<file path="config.mk">
export PLATFORM = asap7
export DESIGN_NAME = instruction_loader_flat
export DESIGN_NICKNAME = d
export VERILOG_FILES = /design/src/rtl/instruction_loader_pkg.sv /design/src/rtl/instruction_loader_if.sv /design/src/rtl/byte_packer.sv /design/src/rtl/instruction_loader.sv /design/src/flat_wrapper.sv
export SDC_FILE = /design/constraint.sdc
export NUM_CORES = 1
export LEC_CHECK = 0
export BUFFER_PORTS_ARGS = -buffer_cell BUFx2_ASAP7_75t_R
export CAP_MARGIN = 20
export CORE_ASPECT_RATIO = 0.5
export CORE_UTILIZATION = 40
export CORNER = BC
export DETAILED_ROUTE_END_ITERATION = 6
export GPL_ROUTABILITY_DRIVEN = 0
export PLACE_DENSITY = 0.66
export SYNTH_ARGS = -nofsm -noshare
export SYNTH_HDL_FRONTEND = slang
export SYNTH_SLANG_ARGS = --single-unit
</file>
<file path="constraint.sdc">
# times in ps, capacitances in fF
create_clock -name clock -period 460 [get_ports clock]
set_input_delay 23 -clock clock [delete_from_list [all_inputs] [get_ports clock]]
set_output_delay 23 -clock clock [all_outputs]
set_load 5 [all_outputs]
</file>
<file path="src/rtl/instruction_loader_pkg.sv">
// Shared definitions for the boot-link instruction loader: sizes, checksum width
// and the load state machine encoding.
package instr_loader_pkg;

    localparam int ADDR_W    = 10;
    localparam int DATA_W    = 32;
    localparam int MAX_WORDS = 1024;
    localparam int CSUM_W    = 8;
    localparam int LEN_W     = 16;

    typedef enum logic [2:0] {
        IDLE,
        LEN_HI,
        LEN_LO,
        DATA,
        CHECK,
        DONE,
        ERR
    } state_t;

    // States in which the boot link is being consumed (busy / in_ready high).
    function automatic logic is_loading(state_t s);
        return (s == LEN_HI) || (s == LEN_LO) || (s == DATA) || (s == CHECK);
    endfunction

endpackage

</file>
<file path="src/rtl/instruction_loader_if.sv">
// Boot-link byte stream, instruction-memory write port and load status of the loader.
interface instruction_loader_if #(
    parameter int ADDR_W = instr_loader_pkg::ADDR_W,
    parameter int DATA_W = instr_loader_pkg::DATA_W
);

    logic              start;
    logic [7:0]        in_data;
    logic              in_valid;
    logic              in_ready;
    logic              wr_en;
    logic [ADDR_W-1:0] wr_addr;
    logic [DATA_W-1:0] wr_data;
    logic              busy;
    logic              done;
    logic              error;
    logic [ADDR_W:0]   words_loaded;

    modport master (
        output start, in_data, in_valid,
        input  in_ready, wr_en, wr_addr, wr_data, busy, done, error, words_loaded
    );

    modport slave (
        input  start, in_data, in_valid,
        output in_ready, wr_en, wr_addr, wr_data, busy, done, error, words_loaded
    );

endinterface

</file>
<file path="src/rtl/byte_packer.sv">
// Packs bytes MSB first into a word; word and word_valid are registered and appear
// in the cycle after the last byte of a word is accepted.
module byte_packer #(
    parameter int WORD_BYTES = 4
) (
    input  logic                    clock,
    input  logic                    reset,
    input  logic                    clear,
    input  logic [7:0]              byte_in,
    input  logic                    byte_valid,
    output logic                    word_done,
    output logic [WORD_BYTES*8-1:0] word,
    output logic                    word_valid
);

    localparam int CNT_W   = $clog2(WORD_BYTES);
    localparam int SHIFT_W = (WORD_BYTES - 1) * 8;

    logic [CNT_W-1:0]   cnt_reg;
    logic [SHIFT_W-1:0] shift_reg;

    assign word_done = byte_valid && (cnt_reg == CNT_W'(WORD_BYTES - 1));

    always_ff @(posedge clock or posedge reset) begin
        if (reset) begin
            cnt_reg    <= '0;
            shift_reg  <= '0;
            word       <= '0;
            word_valid <= 1'b0;
        end else begin
            word_valid <= word_done;
            if (clear) begin
                cnt_reg <= '0;
            end else if (byte_valid) begin
                cnt_reg   <= cnt_reg + 1'b1;
                shift_reg <= {shift_reg[SHIFT_W-9:0], byte_in};
                if (word_done) begin
                    word <= {shift_reg, byte_in};
                end
            end
        end
    end

endmodule

</file>
<file path="src/rtl/instruction_loader.sv">
// Boot loader: reads a 16-bit word count, that many 4-byte words and an XOR checksum
// from the boot link, writing each word to instruction memory as it completes.
module instruction_loader #(
    parameter int ADDR_W    = instr_loader_pkg::ADDR_W,
    parameter int DATA_W    = instr_loader_pkg::DATA_W,
    parameter int MAX_WORDS = instr_loader_pkg::MAX_WORDS
) (
    input  logic                 clock,
    input  logic                 reset,
    instruction_loader_if.slave  bus
);

    import instr_loader_pkg::*;

    state_t             state_reg;
    state_t             state_next;
    logic               busy_reg;
    logic               done_reg;
    logic               error_reg;
    logic [7:0]         len_hi_reg;
    logic [LEN_W-1:0]   word_count_reg;
    logic [CSUM_W-1:0]  checksum_reg;
    logic [ADDR_W:0]    words_loaded_reg;
    logic [ADDR_W-1:0]  wr_addr_reg;

    logic               load_start;
    logic               pack_valid;
    logic               word_done;
    logic               last_word;
    logic [LEN_W-1:0]   len_word;

    assign load_start = bus.start && (state_reg == IDLE || state_reg == DONE || state_reg == ERR);
    assign pack_valid = bus.in_valid && (state_reg == DATA);
    assign len_word   = {len_hi_reg, bus.in_data};
    assign last_word  = (int'(words_loaded_reg) + 1) == int'(word_count_reg);

    byte_packer #(
        .WORD_BYTES (DATA_W / 8)
    ) u_packer (
        .clock      (clock),
        .reset      (reset),
        .clear      (load_start),
        .byte_in    (bus.in_data),
        .byte_valid (pack_valid),
        .word_done  (word_done),
        .word       (bus.wr_data),
        .word_valid (bus.wr_en)
    );

    always_comb begin
        state_next = state_reg;
        case (state_reg)
            IDLE, DONE, ERR: if (bus.start) state_next = LEN_HI;
            LEN_HI:          if (bus.in_valid) state_next = LEN_LO;
            LEN_LO: begin
                if (bus.in_valid) begin
                    state_next = (len_word == '0 || int'(len_word) > MAX_WORDS) ? ERR : DATA;
                end
            end
            DATA:            if (word_done && last_word) state_next = CHECK;
            CHECK: begin
                if (bus.in_valid) begin
                    state_next = (bus.in_data == checksum_reg) ? DONE : ERR;
                end
            end
            default:         state_next = IDLE;
        endcase
    end

    always_ff @(posedge clock or posedge reset) begin
        if (reset) begin
            state_reg        <= IDLE;
            busy_reg         <= 1'b0;
            done_reg         <= 1'b0;
            error_reg        <= 1'b0;
            len_hi_reg       <= '0;
            word_count_reg   <= '0;
            checksum_reg     <= '0;
            words_loaded_reg <= '0;
            wr_addr_reg      <= '0;
        end else begin
            state_reg <= state_next;
            busy_reg  <= is_loading(state_next);
            if (load_start) begin
                done_reg         <= 1'b0;
                error_reg        <= 1'b0;
                words_loaded_reg <= '0;
                checksum_reg     <= '0;
            end
            if (state_next != state_reg) begin
                if (state_next == DONE) done_reg  <= 1'b1;
                if (state_next == ERR)  error_reg <= 1'b1;
            end
            if (state_reg == LEN_HI && bus.in_valid) len_hi_reg     <= bus.in_data;
            if (state_reg == LEN_LO && bus.in_valid) word_count_reg <= len_word;
            if (pack_valid) checksum_reg <= checksum_reg ^ bus.in_data;
            // Address is the pre-increment count, so a full load ends at MAX_WORDS-1.
            if (word_done) begin
                wr_addr_reg      <= words_loaded_reg[ADDR_W-1:0];
                words_loaded_reg <= words_loaded_reg + 1'b1;
            end
        end
    end

    assign bus.in_ready     = busy_reg;
    assign bus.busy         = busy_reg;
    assign bus.done         = done_reg;
    assign bus.error        = error_reg;
    assign bus.words_loaded = words_loaded_reg;
    assign bus.wr_addr      = wr_addr_reg;

endmodule
</file>
<file path="src/flat_wrapper.sv">
// flat-port wrapper written by rule: the top's interface ports become plain ports
module instruction_loader_flat import instr_loader_pkg::*;
#(
    parameter int ADDR_W    = instr_loader_pkg::ADDR_W,
    parameter int DATA_W    = instr_loader_pkg::DATA_W,
    parameter int MAX_WORDS = instr_loader_pkg::MAX_WORDS
)
  (clock, reset, bus_start, bus_in_data, bus_in_valid, bus_in_ready, bus_wr_en, bus_wr_addr, bus_wr_data, bus_busy, bus_done, bus_error, bus_words_loaded);
  instruction_loader_if #(.ADDR_W(ADDR_W), .DATA_W(DATA_W)) bus_i ();
  input  logic clock;
  input  logic reset;
  input wire logic [$bits(bus_i.start)-1:0] bus_start;
  input wire logic [$bits(bus_i.in_data)-1:0] bus_in_data;
  input wire logic [$bits(bus_i.in_valid)-1:0] bus_in_valid;
  output wire logic [$bits(bus_i.in_ready)-1:0] bus_in_ready;
  output wire logic [$bits(bus_i.wr_en)-1:0] bus_wr_en;
  output wire logic [$bits(bus_i.wr_addr)-1:0] bus_wr_addr;
  output wire logic [$bits(bus_i.wr_data)-1:0] bus_wr_data;
  output wire logic [$bits(bus_i.busy)-1:0] bus_busy;
  output wire logic [$bits(bus_i.done)-1:0] bus_done;
  output wire logic [$bits(bus_i.error)-1:0] bus_error;
  output wire logic [$bits(bus_i.words_loaded)-1:0] bus_words_loaded;
  assign bus_i.start = bus_start;
  assign bus_i.in_data = bus_in_data;
  assign bus_i.in_valid = bus_in_valid;
  assign bus_in_ready = bus_i.in_ready;
  assign bus_wr_en = bus_i.wr_en;
  assign bus_wr_addr = bus_i.wr_addr;
  assign bus_wr_data = bus_i.wr_data;
  assign bus_busy = bus_i.busy;
  assign bus_done = bus_i.done;
  assign bus_error = bus_i.error;
  assign bus_words_loaded = bus_i.words_loaded;
  instruction_loader #(.ADDR_W(ADDR_W), .DATA_W(DATA_W), .MAX_WORDS(MAX_WORDS)) u_core (.clock(clock), .reset(reset), .bus(bus_i));
endmodule
</file>
* After elaboration in Yosys (flattened, before gate mapping)
Index checks and enable logic that the tools add are counted.
Widths: inputs -> output; s select.
** Storage, ports and cells
- Register bits after elaboration :: 118
- Logic and storage cells :: 74
** Cells by class
- Add/sub/neg operators :: 3
- Eq/ne operators :: 16
- Magnitude comparators :: 1
- Reduce and logical (&&, ||, !) cells :: 19
- Bitwise logic cells :: 2
- Mux-type cells :: 20
** Operators with widths (number)
- $eq 32x17->1 :: 1
- $mux 11 :: 2
- $eq 3x3->1 const B :: 6
- $mux 3 :: 6
- $gt 16x11->1 const B :: 1
- $logic_not 16->1 :: 1
- $mux 8 :: 2
- $pmux 3 s5 :: 1
- $add 11x1->12 const B :: 1
- $eq 3x2->1 const B :: 4
- $add 11x1->11 const B :: 1
- $eq 8x8->1 :: 1
- $xor 8x8->8 :: 1
- $eq 3x1->1 const B :: 2
- $logic_and 1x1->1 :: 6
- $logic_or 1x1->1 :: 6
- $mux 1 :: 6
- $mux 2 :: 3
- $reduce_bool 2->1 :: 2
- $logic_not 3->1 :: 1
- $ne 3x3->1 :: 1
- $reduce_and 3->1 :: 1
- $reduce_or 3->1 :: 1
- $add 2x1->2 const B :: 1
- 3 further kinds :: 3

* Logic depth before layout (Yosys ltp)
Gate-level depths: netlist of run 1.
- Depth in word-level cells :: 10
- Gate-level depth with buffers :: 11
- Mapped depth without buffers :: 9

* By module
Synthesis of run 1 repeated with hierarchy kept, for this count alone.
** Second synthesis, totals
- Cells, all modules :: 598
- Area, all modules :: 89.171 um^2
** Modules (own cells, without submodules)
- instruction_loader :: times used 1, area each 50.388 um^2, sequential area each 22.366 um^2, cells an instance 352
- byte_packer :: times used 1, area each 38.783 um^2, sequential area each 22.366 um^2, cells an instance 246

* Worst setup path after synthesis of run 1
Ideal clock, no wire load.
- Kind :: reg2reg
- Start point :: register u_core.state_reg[1]
- End point :: register u_core.busy_reg, in the netlist u_core.bus.busy
- Period minus slack after synthesis :: 256.1 ps
- Setup slack :: 203.9 ps
- Cell stages (with the launch flop) :: 12
- Arrival :: 241.0 ps
- Path buffers :: 2
- Required time :: 444.9 ps
- Cells stage by stage :: DFFASRHQNx1 BUFx6f INVx2 AND4x1 BUFx3 NAND2x2 INVx2 AND4x1 AND5x1 AO21x2 AND3x1 XNOR2x1
** Between the ends
- Cells in the longest elaborated chain, start to end :: 10
- Elaborated cells between the ends (all ways) :: 24
- Classes of those cells :: eq/ne: 10; mux: 6; reduce/logical: 8
** Ends and longest elaborated chain
- from (decl) :: line instruction_loader.sv:15 : state_t state_reg;
- from (signal assigned) :: line instruction_loader.sv:82 : state_reg <= state_next;
- $eq 3x2->1 :: line instruction_loader.sv:33, instruction_loader.sv:52
- $logic_and 1x1->1 :: line instruction_loader.sv:33 : assign pack_valid = bus.in_valid && (state_reg == DATA);
- $logic_and 1x1->1 :: line byte_packer.sv:22 : assign word_done = byte_valid && (cnt_reg == CNT_W'(WORD_BYTES - 1));
- $logic_and 1x1->1 :: line instruction_loader.sv:60 : DATA: if (word_done && last_word) state_next = CHECK;
- $mux 3 :: line instruction_loader.sv:60
- $pmux 3 s5 (*) :: line instruction_loader.sv:52 : case (state_reg)
- $eq 3x1->1 / $eq 3x2->1 (equally long branches) :: line instruction_loader_pkg.sv:23 : return (s == LEN_HI) || (s == LEN_LO) || (s == DATA) || (s == CHECK);
- $logic_or 1x1->1 (2 in a row) :: line instruction_loader_pkg.sv:23
- $logic_or 1x1->1 (*) :: line instruction_loader_pkg.sv:23
- to (signal assigned) :: line instruction_loader.sv:83 : busy_reg <= is_loading(state_next);
- to (decl) :: line instruction_loader.sv:17 : logic busy_reg;
Mark *: on every way between the ends. The rest lies on a longest branch, timed or not.
A chain may end at the register's enable or synchronous reset.

* Final worst setup path of run 1
- Start point :: register u_core.state_reg[0]
- End point :: register u_core.busy_reg, in the netlist u_core.bus.busy
Same word-level chain as after synthesis.

==> out/results.tsv, run 1 <==
metric	value	unit
overflow	0	
maxSlewHeadroom	0.3988	
syn-cell-area	87.23	µm²
fin_tns_setup	0	ps
antenna_left	0	
ctsHoldBuffers	27	
die-area	284.7	µm²
die_y	12.44	µm
dieWidth	22.88	µm
place_ws	116.5	ps
globalRouteTotalUtil	0.07426	
worst_pin_slew	192.4	ps
yosys_warnings	1	
vias_per_cell	6.669	
htreeDepth	4	
combPwrFrac	0.368	
power.leakage	54.37	nW
drt_iter0_markers	242	
ys_async_sr_fraction	1.000	
grt_pass1_vias	5241	
slew_viol_final	0	
n_fill_cell	1115	
drt-m2-wl	718	µm
largest_reg_flops	32	
grt_first_pass_wirelength	2675	µm
cts_tree	built	
cp-start-kind	flip-flop	
grt_max_degree	93	
ys_top_cells_by_area	DFFASRHQNx1 51%, OA21x2 9.4%, NAND2x1 8.5%	
p_int	999.4	µW
post-route-period-util	0.7661	
synth.largest_area_cell	DFFASRHQNx1	
highest_layer	M5	
postPlaceCellArea	96.99	µm²
initial_utilization	0.4079	
outcome	complete, no violations	
final_area	104.0	µm²
num_vias	5782	
wl_per_cell	1.918	µm
clkTransAtPathRegs	11	ps
post_cts_resized	0	
finalNetCount	790	
hold_viol	0	
m4_length	140	µm
ios	70	
p_sw	575.4	µW
vdd_drop_max	3825	µV
clock_path_buffers	2	
clock.fmax	2838	MHz
p_per_area	15150	mW/mm²
netlist_instances	585	
pwr-share-clk	0.277	
root_buffer	BUFx4	
critPathCaptureType	flip-flop	
syn_area_per_cell	0.1491	µm²
ys.flop_type	DFFASRHQNx1	
path_class	flip-flop to flip-flop	
numCtsBuffers	17	
drt_wl_total	1663	µm
rsz0062_at_grt	false	
fp.coreArea	213.9	µm²
min_path_type	input pin to flip-flop	
rows	38	
total_power	1.575	mW
postCtsSetupBuffers	0	
cp_data_required_time	506	ps
critPathMaxFanout	18	
clock_sinks	118	
area_growth	19.17	%
placedCellCount	808	
fin_cells	867	
seqPwrFrac	0.355	
cap_violations	0	
dr.pass1.iters	4	
ys_seq_area_frac	0.5128	
drive_gt1_frac	0.3502	
min_period	352.4	ps
synth_seq_cells	118	
clkLatencyLatePin	61	ps
fin_ws	107.6	ps
finClkSkew	3.689	ps
dp_hpwl	1147	µm
finalSetupViolations	0	
synth_cell_types	36	
synth_top_area_share	0.5128	
wl_m3	738	µm
port-buffer-count	69	
p_sw_frac	0.3654	
arrival	398	ps
diodes	0	
drc_errors	0	
[cell type report]
cell class,instances,area (µm²),share of cell area
Sequential cell,118,44.73,0.4303
Multi-Input combinational cell,345,35.46,0.3411
Timing Repair Buffer,101,7.961,0.07658
Tie cell,118,5.161,0.04965
Clock buffer,22,4.155,0.03997
Inverter,77,3.426,0.03296
Tap cell,76,2.216,0.02132
Clock inverter,10,0.8456,0.008135
[metal layers]
layer,track usage,vias up
M2,0.1873,3253
M5,0.02830,0
M4,0.02026,69
M1,-,2164
M6,0,0
M3,0.1317,296
M7,0,-
[cells in the final DEF, fill, tap and decap left out, types with 8 or more instances in the layout]
| master | count |
|---|---|
| DFFASRHQNx1 | 118 |
| TIEHIx1 | 118 |
| BUFx2 | 98 |
| NAND2x1 | 85 |
| OA21x2 | 80 |
| INVx1 | 74 |
| AOI21x1 | 28 |
| AND2x2 | 23 |
| OR3x1 | 16 |
| BUFx10 | 16 |
| AND4x1 | 14 |
| OR2x2 | 13 |
| OAI22x1 | 11 |
| XNOR2x2 | 10 |
| OAI21x1 | 10 |
| AO21x1 | 8 |
[per-stage QoR]
stage / hold WS, ps / utilization
final: 3.350 / 0.4861
after global routing: 0.7502 / 0.4861
after CTS: 0.6239 / 0.4861
after detailed placement: 39.21 / 0.4535
after global placement: 38.53 / 0.4505
after floorplan: 27.88 / -
[power groups by stage]
stage	combinational [mW]	clock (mW)	sequential (mW)
final	0.580	0.436	0.558
after global routing	0.605	0.456	0.564
after CTS	0.583	0.440	0.559
after detailed placement	0.577	0	0.567
after global placement	0.571	0	0.566
after floorplan	0.490	0	0.543
[synth_stat cells, types with 5 or more instances]
cell,n
AO32x1,5
OR3x1,16
AND2x2,23
AND3x1,6
BUFx6f,5
OA21x2,80
XOR2x2,5
NAND2x1,85
OAI22x1,11
DFFASRHQNx1,118
OAI21x1,10
INVx1,75
XNOR2x2,10
AOI21x1,28
AND4x1,14
OR2x2,13
OR4x1,7
NOR2x1,7
AO21x1,8
BUFx2,37
[worst paths after layout]
path                                                        from                                    end  slack [ps]  depth (start not counted)
min                                               bus_in_data[6]   u_core.word_count_reg[6]$_DFFE_PP0P_           3                          3
min reg2reg                u_core.word_count_reg[12]$_DFFE_PP0P_  u_core.word_count_reg[12]$_DFFE_PP0P_          39                          1
max in group asynchronous                                  reset   u_core.u_packer.word[12]$_DFFE_PP0P_         337                          8
min in group asynchronous                                  reset   u_core.u_packer.word[18]$_DFFE_PP0P_          10                          6
max                                u_core.state_reg[0]$_DFF_PP0_              u_core.bus.busy$_DFF_PP0_         108                          9
max reg2reg                        u_core.state_reg[0]$_DFF_PP0_              u_core.bus.busy$_DFF_PP0_         108                          9
[worst max-delay path, cell delays in order, from the launching register on]
cell and delay, ps:
DFFASRHQNx1 69, INVx1 31, AND4x1 67, NAND2x2 26, INVx2 13, AND4x1 22
AND5x1 33, AO21x2 24, AND3x1 23, XNOR2x1 17
[cells by family after synthesis]
family / share of synthesized area
flops: 0.5128
fa+ha+maj: 0.001504
compound gates: 0.1900
xor+xnor: 0.02958
simple gates: 0.1854
other cells: 0.0005014
buf+inv: 0.08023
(Power assumes the default switching activity.)
==> run 2: changes to the inputs <==
==> constraint.sdc (replaced) <==
# times in ps, capacitances in fF
create_clock -name clock -period 330 [get_ports clock]
set_input_delay 16.5 -clock clock [delete_from_list [all_inputs] [get_ports clock]]
set_output_delay 16.5 -clock clock [all_outputs]
set_load 5 [all_outputs]
==> run 2 against run 1 <==
Setup slack got worse by 72 ps. Critical path depth decreased by 2. Global-route usage increased by 0.25 points. Clock power increased by 48%. Flip-flop and latch count unchanged. Die area unchanged. First-iteration DRC count decreased by 48%. Sequential power increased by 39%. Fmax increased by 20%. Via count increased by 0.33%. Total power increased by 42%. Core utilization increased by 0.22 points.
==> out/results.tsv, run 2 (same netlist as run 1, synthesis figures left out) <==
metric	value	unit	change
cap_violations	0		unchanged
drc_errors	0		unchanged
dp_hpwl	1172	µm	was 1147 µm
slew_viol_final	0		unchanged
finalNetCount	796		was 790
area_growth	19.72	%	was 19.17%
num_vias	5801		was 5,782
cp_data_required_time	375	ps	was 506 ps
final_area	104.4	µm²	was 104.0 µm²
clock.fmax	3400	MHz	was 2838 MHz
final_cell_mix	118 x DFFASRHQNx1, 118 x TIEHIx1, 97 x BUFx2		was 118 x DFFASRHQNx1, 118 x TIEHIx1, 98 x BUFx2
maxSlewHeadroom	0.3874		was 0.3988
post-route-period-util	0.8913		was 0.7661
fp.coreArea	213.9	µm²	unchanged
cp-start-kind	flip-flop		unchanged
dieWidth	22.88	µm	unchanged
clock_sinks	118		unchanged
p_sw	788.9	µW	was 575.4 µW
wl_per_cell	1.963	µm	was 1.918 µm
overflow	0		unchanged
grt_pass1_vias	5331		was 5,241
p_sw_frac	0.3521		was 0.3654
die-area	284.7	µm²	unchanged
grt_first_pass_wirelength	2737	µm	was 2675 µm
min_path_type	input pin to flip-flop		unchanged
combPwrFrac	0.366		was 0.368
dr.pass1.iters	2		was 4
cts_tree	built		unchanged
initial_utilization	0.4079		unchanged
drive_gt1_frac	0.3535		was 0.3502
largest_reg_flops	32		unchanged
outcome	complete, no violations		unchanged
globalRouteTotalUtil	0.07675		was 0.07426
rows	38		unchanged
hold_viol	0		unchanged
fin_ws	35.87	ps	was 107.6 ps
vdd_drop_max	6814	µV	was 3825 µV
clock_path_buffers	2		unchanged
clkTransAtPathRegs	11	ps	about the same
p_int	1.452	mW	was 999.4 µW
root_buffer	BUFx4		unchanged
die_y	12.44	µm	unchanged
place_ws	43.27	ps	was 116.5 ps
drt_wl_total	1710	µm	was 1663 µm
critPathMaxFanout	11		was 18
numCtsBuffers	17		unchanged
ios	70		unchanged
rsz0062_at_grt	false		unchanged
path_class	flip-flop to flip-flop		unchanged
seqPwrFrac	0.346		was 0.355
finalSetupViolations	0		unchanged
min_period	294.1	ps	was 352.4 ps
antenna_left	0		unchanged
p_per_area	21460	mW/mm²	was 15,150 mW/mm²
fin_tns_setup	0	ps	unchanged
port-buffer-count	69		unchanged
clkLatencyLatePin	63	ps	was 61 ps
pwr-share-clk	0.288		was 0.277
power.leakage	55.08	nW	was 54.37 nW
diodes	0		unchanged
htreeDepth	4		unchanged
postPlaceCellArea	97.16	µm²	was 96.99 µm²
critPathCaptureType	flip-flop		unchanged
vias_per_cell	6.660		was 6.669
finClkSkew	5.313	ps	was 3.689 ps
grt_max_degree	93		unchanged
drt_iter0_markers	126		was 242
worst_pin_slew	196.0	ps	was 192.4 ps
arrival	339	ps	was 398 ps
[run 2: cell types whose count changed in the layout (fill, tap and decap cells not counted)]
cell	change
BUFx6f	+2
INVx4	-1
BUFx12	+2
INVx5	-2
BUFx3	+6
BUFx2	-1
BUFx8	+2
BUFx16f	-2
INVx3	-2
[run 2: final timing paths]
kind	start	end	slack (ps)	cells after the start
max in group asynchronous	reset	u_core.checksum_reg[4]$_DFFE_PP0P_	228	6
min reg2reg	u_core.word_count_reg[12]$_DFFE_PP0P_	u_core.word_count_reg[12]$_DFFE_PP0P_	39	1
min in group asynchronous	reset	u_core.u_packer.word[27]$_DFFE_PP0P_	6	5
max reg2reg	u_core.bus.words_loaded[1]$_DFFE_PP0P_	u_core.bus.busy$_DFF_PP0_	36	7
max	u_core.bus.words_loaded[1]$_DFFE_PP0P_	u_core.bus.busy$_DFF_PP0_	36	7
min	bus_in_data[6]	u_core.checksum_reg[6]$_DFFE_PP0P_	5	5
[run 2: timing repair]
action,4_1_cts,5_1_grt
hold endpoints to repair,90,0
resized for setup,0,0
setup buffers,0,0
setup endpoints to repair,0,0
hold buffers,27,0
[run 2: routing by layer]
layer / share of wire / GRT usage / wire length (µm) / vias up
M1: - / - / - / 2174
M2: 0.43 / 0.1900 / 738 / 3279
M3: 0.45 / 0.1399 / 772 / 281
M4: 0.082 / 0.02472 / 140 / 67
M5: 0.035 / 0.02430 / 59 / 0
M6: 0 / 0 / 0 / 0
M7: 0 / 0 / 0 / -
[run 2: through the flow]
step                cells  total power [mW]    util  hold slack [ps]
global route          871             2.316  0.4883            1.295
finish                871             2.241  0.4883            4.667
CTS                   871             2.253  0.4883            2.466
detailed placement    814             1.598  0.4543            38.51
global placement      814             1.591  0.4543            38.70
floorplan             702             1.440       -            21.38
[run 2: power by group through the flow]
stage	logic (mW)	registers (mW)	clock network (mW)
4_1_cts	0.823	0.775	0.655
3_3_place_gp	0.809	0.782	0
3_5_place_dp	0.813	0.785	0
6_report	0.820	0.775	0.646
2_1_floorplan	0.683	0.757	0
5_1_grt	0.859	0.783	0.674
[run 2: cell type report]
type	instances	area, µm²
Inverter	77	3.426
Tap cell	76	2.216
Fill cell	1114	109.4
Clock buffer	25	4.899
Sequential cell	118	44.73
Multi-Input combinational cell	345	35.46
Timing Repair Buffer	107	8.136
Clock inverter	5	0.4082
Tie cell	118	5.161
[run 2: critical path, stage by stage, from the launching register on]
cell,delay [ps]
DFFASRHQNx1,66
OR4x1,61
OR3x1,31
XNOR2x2,21
AND5x1,33
AO21x2,24
AND3x1,23
XNOR2x1,16
==> run 3: changes to the inputs <==
--- a/config.mk
+++ b/config.mk
@@ -5,14 +5,14 @@
 export SDC_FILE = /design/constraint.sdc
 export NUM_CORES = 1
 export LEC_CHECK = 0
-export BUFFER_PORTS_ARGS = -buffer_cell BUFx2_ASAP7_75t_R
 export CAP_MARGIN = 20
 export CORE_ASPECT_RATIO = 0.5
 export CORE_UTILIZATION = 40
 export CORNER = BC
 export DETAILED_ROUTE_END_ITERATION = 6
+export DONT_BUFFER_PORTS = 1
 export GPL_ROUTABILITY_DRIVEN = 0
-export PLACE_DENSITY = 0.66
+export PLACE_DENSITY = 0.63
 export SYNTH_ARGS = -nofsm -noshare
 export SYNTH_HDL_FRONTEND = slang
 export SYNTH_SLANG_ARGS = --single-unit
==> run 3 against run 2 <==
Flip-flop and latch count unchanged. Sequential share of layout area up 1.4 points. Die area unchanged. Register-to-register slack about the same. Global-route usage up 0.16 points. Critical endpoint unchanged. Largest cell class unchanged.
==> out/results.tsv, run 3 (same netlist as run 1, synthesis figures left out) <==
metric	value	unit	change
highest_layer	M5		unchanged
placedCellCount	749		was 814
cp-start-kind	flip-flop		unchanged
dieWidth	22.88	µm	unchanged
final_cell_mix	118 x DFFASRHQNx1, 118 x TIEHIx1, 85 x NAND2x1		was 118 x DFFASRHQNx1, 118 x TIEHIx1, 97 x BUFx2
dp_hpwl	1164	µm	was 1172 µm
initial_utilization	0.4079		unchanged
vias_per_cell	6.819		was 6.660
rsz0062_at_grt	false		unchanged
clock_sinks	118		unchanged
m4_length	174	µm	was 140 µm
crit_chain	OR4x1 > OR3x1 > XNOR2x2 > AND5x1 > AO21x2 > AND3x1 > XNOR2x1		unchanged
cp_data_required_time	376	ps	was 375 ps
vdd_drop_max	5842	µV	was 6814 µV
grt_pass1_vias	5015		was 5,331
worst_pin_slew	166.8	ps	was 196.0 ps
maxSlewHeadroom	0.4788		was 0.3874
cap_violations	0		unchanged
drt-m2-wl	773	µm	was 738 µm
overflow	0		unchanged
numCtsBuffers	17		unchanged
wl_per_cell	2.125	µm	was 1.963 µm
cp_slowest_cell	DFFASRHQNx1		unchanged
rows	38		unchanged
clock_path_buffers	2		unchanged
finalSetupViolations	0		unchanged
arrival	339	ps	about the same
clkTransAtPathRegs	11	ps	about the same
grt_max_degree	93		unchanged
seq_area	44.73	µm²	unchanged
port-buffer-count	0		was 69
critPathBufInv	0		unchanged
post-route-period-util	0.8879		was 0.8913
hold_viol	0		unchanged
finalNetCount	754		was 796
num_vias	5667		was 5,801
ios	70		unchanged
place_ws	41.70	ps	was 43.27 ps
cpPeakStageDelay	65	ps	was 66 ps
die_y	12.44	µm	unchanged
fp.coreArea	213.9	µm²	unchanged
critPathCaptureType	flip-flop		unchanged
path_class	flip-flop to flip-flop		unchanged
slew_viol_final	0		unchanged
drt_wl_total	1766	µm	was 1710 µm
dr.pass1.iters	4		was 2
htreeDepth	4		unchanged
cp_top_family	simple AND/OR/NAND/NOR gates		unchanged
grt_first_pass_wirelength	2761	µm	was 2737 µm
p_per_area	20840	mW/mm²	was 21,460 mW/mm²
fin_tns_setup	0	ps	unchanged
min_period	293.0	ps	was 294.1 ps
clkLatencyLatePin	62	ps	was 63 ps
largest_reg_flops	32		unchanged
n_fill_cell	1119		was 1,114
drive_gt1_frac	0.3192		was 0.3535
critPathMaxFanout	11		unchanged
wl_m3	755	µm	was 772 µm
power.leakage	52.63	nW	was 55.08 nW
multi_input_area	35.46	µm²	unchanged
outcome	complete, no violations		unchanged
min_path_type	input pin to flip-flop		unchanged
finClkSkew	3.674	ps	was 5.313 ps
diodes	0		unchanged
drt_iter0_markers	169		was 126
die-area	284.7	µm²	unchanged
fin_cells	831		was 871
root_buffer	BUFx4		unchanged
cts_tree	built		unchanged
fin_ws	37.00	ps	was 35.87 ps
drc_errors	0		unchanged
total_power	2.110	mW	was 2.241 mW
clock.fmax	3413	MHz	was 3400 MHz
post_cts_resized	0		unchanged
antenna_left	0		unchanged
globalRouteTotalUtil	0.07836		was 0.07675
area_growth	16.05	%	was 19.72%
-- run 3: cell types whose count changed in the layout (fill, tap and decap cells not counted) --
cell / before / now
INVx3: 3 / 5
BUFx2: 97 / 50
INVx2: 2 / 3
INVx4: 3 / 4
BUFx6f: 3 / 2
INVx5: 0 / 1
BUFx3: 8 / 13
BUFx12: 4 / 2
-- run 3: area by class of cell --
type	instances	area share
tie cells	118	0.05099
clock buffers	22	0.04306
inverters	77	0.03370
flip-flops and latches	118	0.4419
well taps	76	0.02189
clock inverters	10	0.008066
repair buffers	65	0.05012
multi-input cells	345	0.3503
-- run 3: path summary, 6_finish.rpt --
check	to	slack, ps	cells past startpoint	start
max in group asynchronous	u_core.u_packer.word[3]$_DFFE_PP0P_	272	5	reset
worst min register to register	u_core.word_count_reg[13]$_DFFE_PP0P_	39	1	u_core.word_count_reg[13]$_DFFE_PP0P_
min in group asynchronous	u_core.u_packer.shift_reg[4]$_DFFE_PP0P_	4	5	reset
worst max-delay path	u_core.bus.busy$_DFF_PP0_	37	7	u_core.bus.words_loaded[1]$_DFFE_PP0P_
worst max register to register	u_core.bus.busy$_DFF_PP0_	37	7	u_core.bus.words_loaded[1]$_DFFE_PP0P_
worst min-delay path	u_core.bus.done$_DFF_PP0_	2	4	bus_in_data[4]
-- run 3: repair_timing --
action	4_1_cts	5_1_grt
hold endpoints to repair	90	0
setup buffers	0	0
hold buffers	50	0
-- run 3: per-layer routing --
layer / GRT usage / vias up
M7: 0 / -
M5: 0.02460 / 0
M1: - / 2092
M6: 0 / 0
M3: 0.1364 / 311
M2: 0.2007 / 3201
M4: 0.02621 / 63
-- run 3: worst reg2reg max path, delay by kind of cell (launching register included) --
family,cells,stage delay [ps]
AND/OR/NAND/NOR,4,151
flip-flops,1,65
XOR/XNOR,2,37
AO/OA/AOI/OAI,1,24
-- run 3: metrics by stage --
stage | area, µm² | utilization | hold slack [ps]
2_1_floorplan | 92.35 | - | 21.38
3_3_place_gp | 92.41 | 0.4321 | 22.10
3_5_place_dp | 92.41 | 0.4321 | 22.18
4_1_cts | 101.2 | 0.4733 | 0.05734
5_1_grt | 101.2 | 0.4733 | 0.3323
6_report | 101.2 | 0.4733 | 1.932
-- run 3: report_power, final --
group,switching [mW],internal [mW],total (mW)
registers,0.0812,0.685,0.766
clock network,0.245,0.383,0.628
logic,0.455,0.260,0.715
total,0.782,1.33,2.11
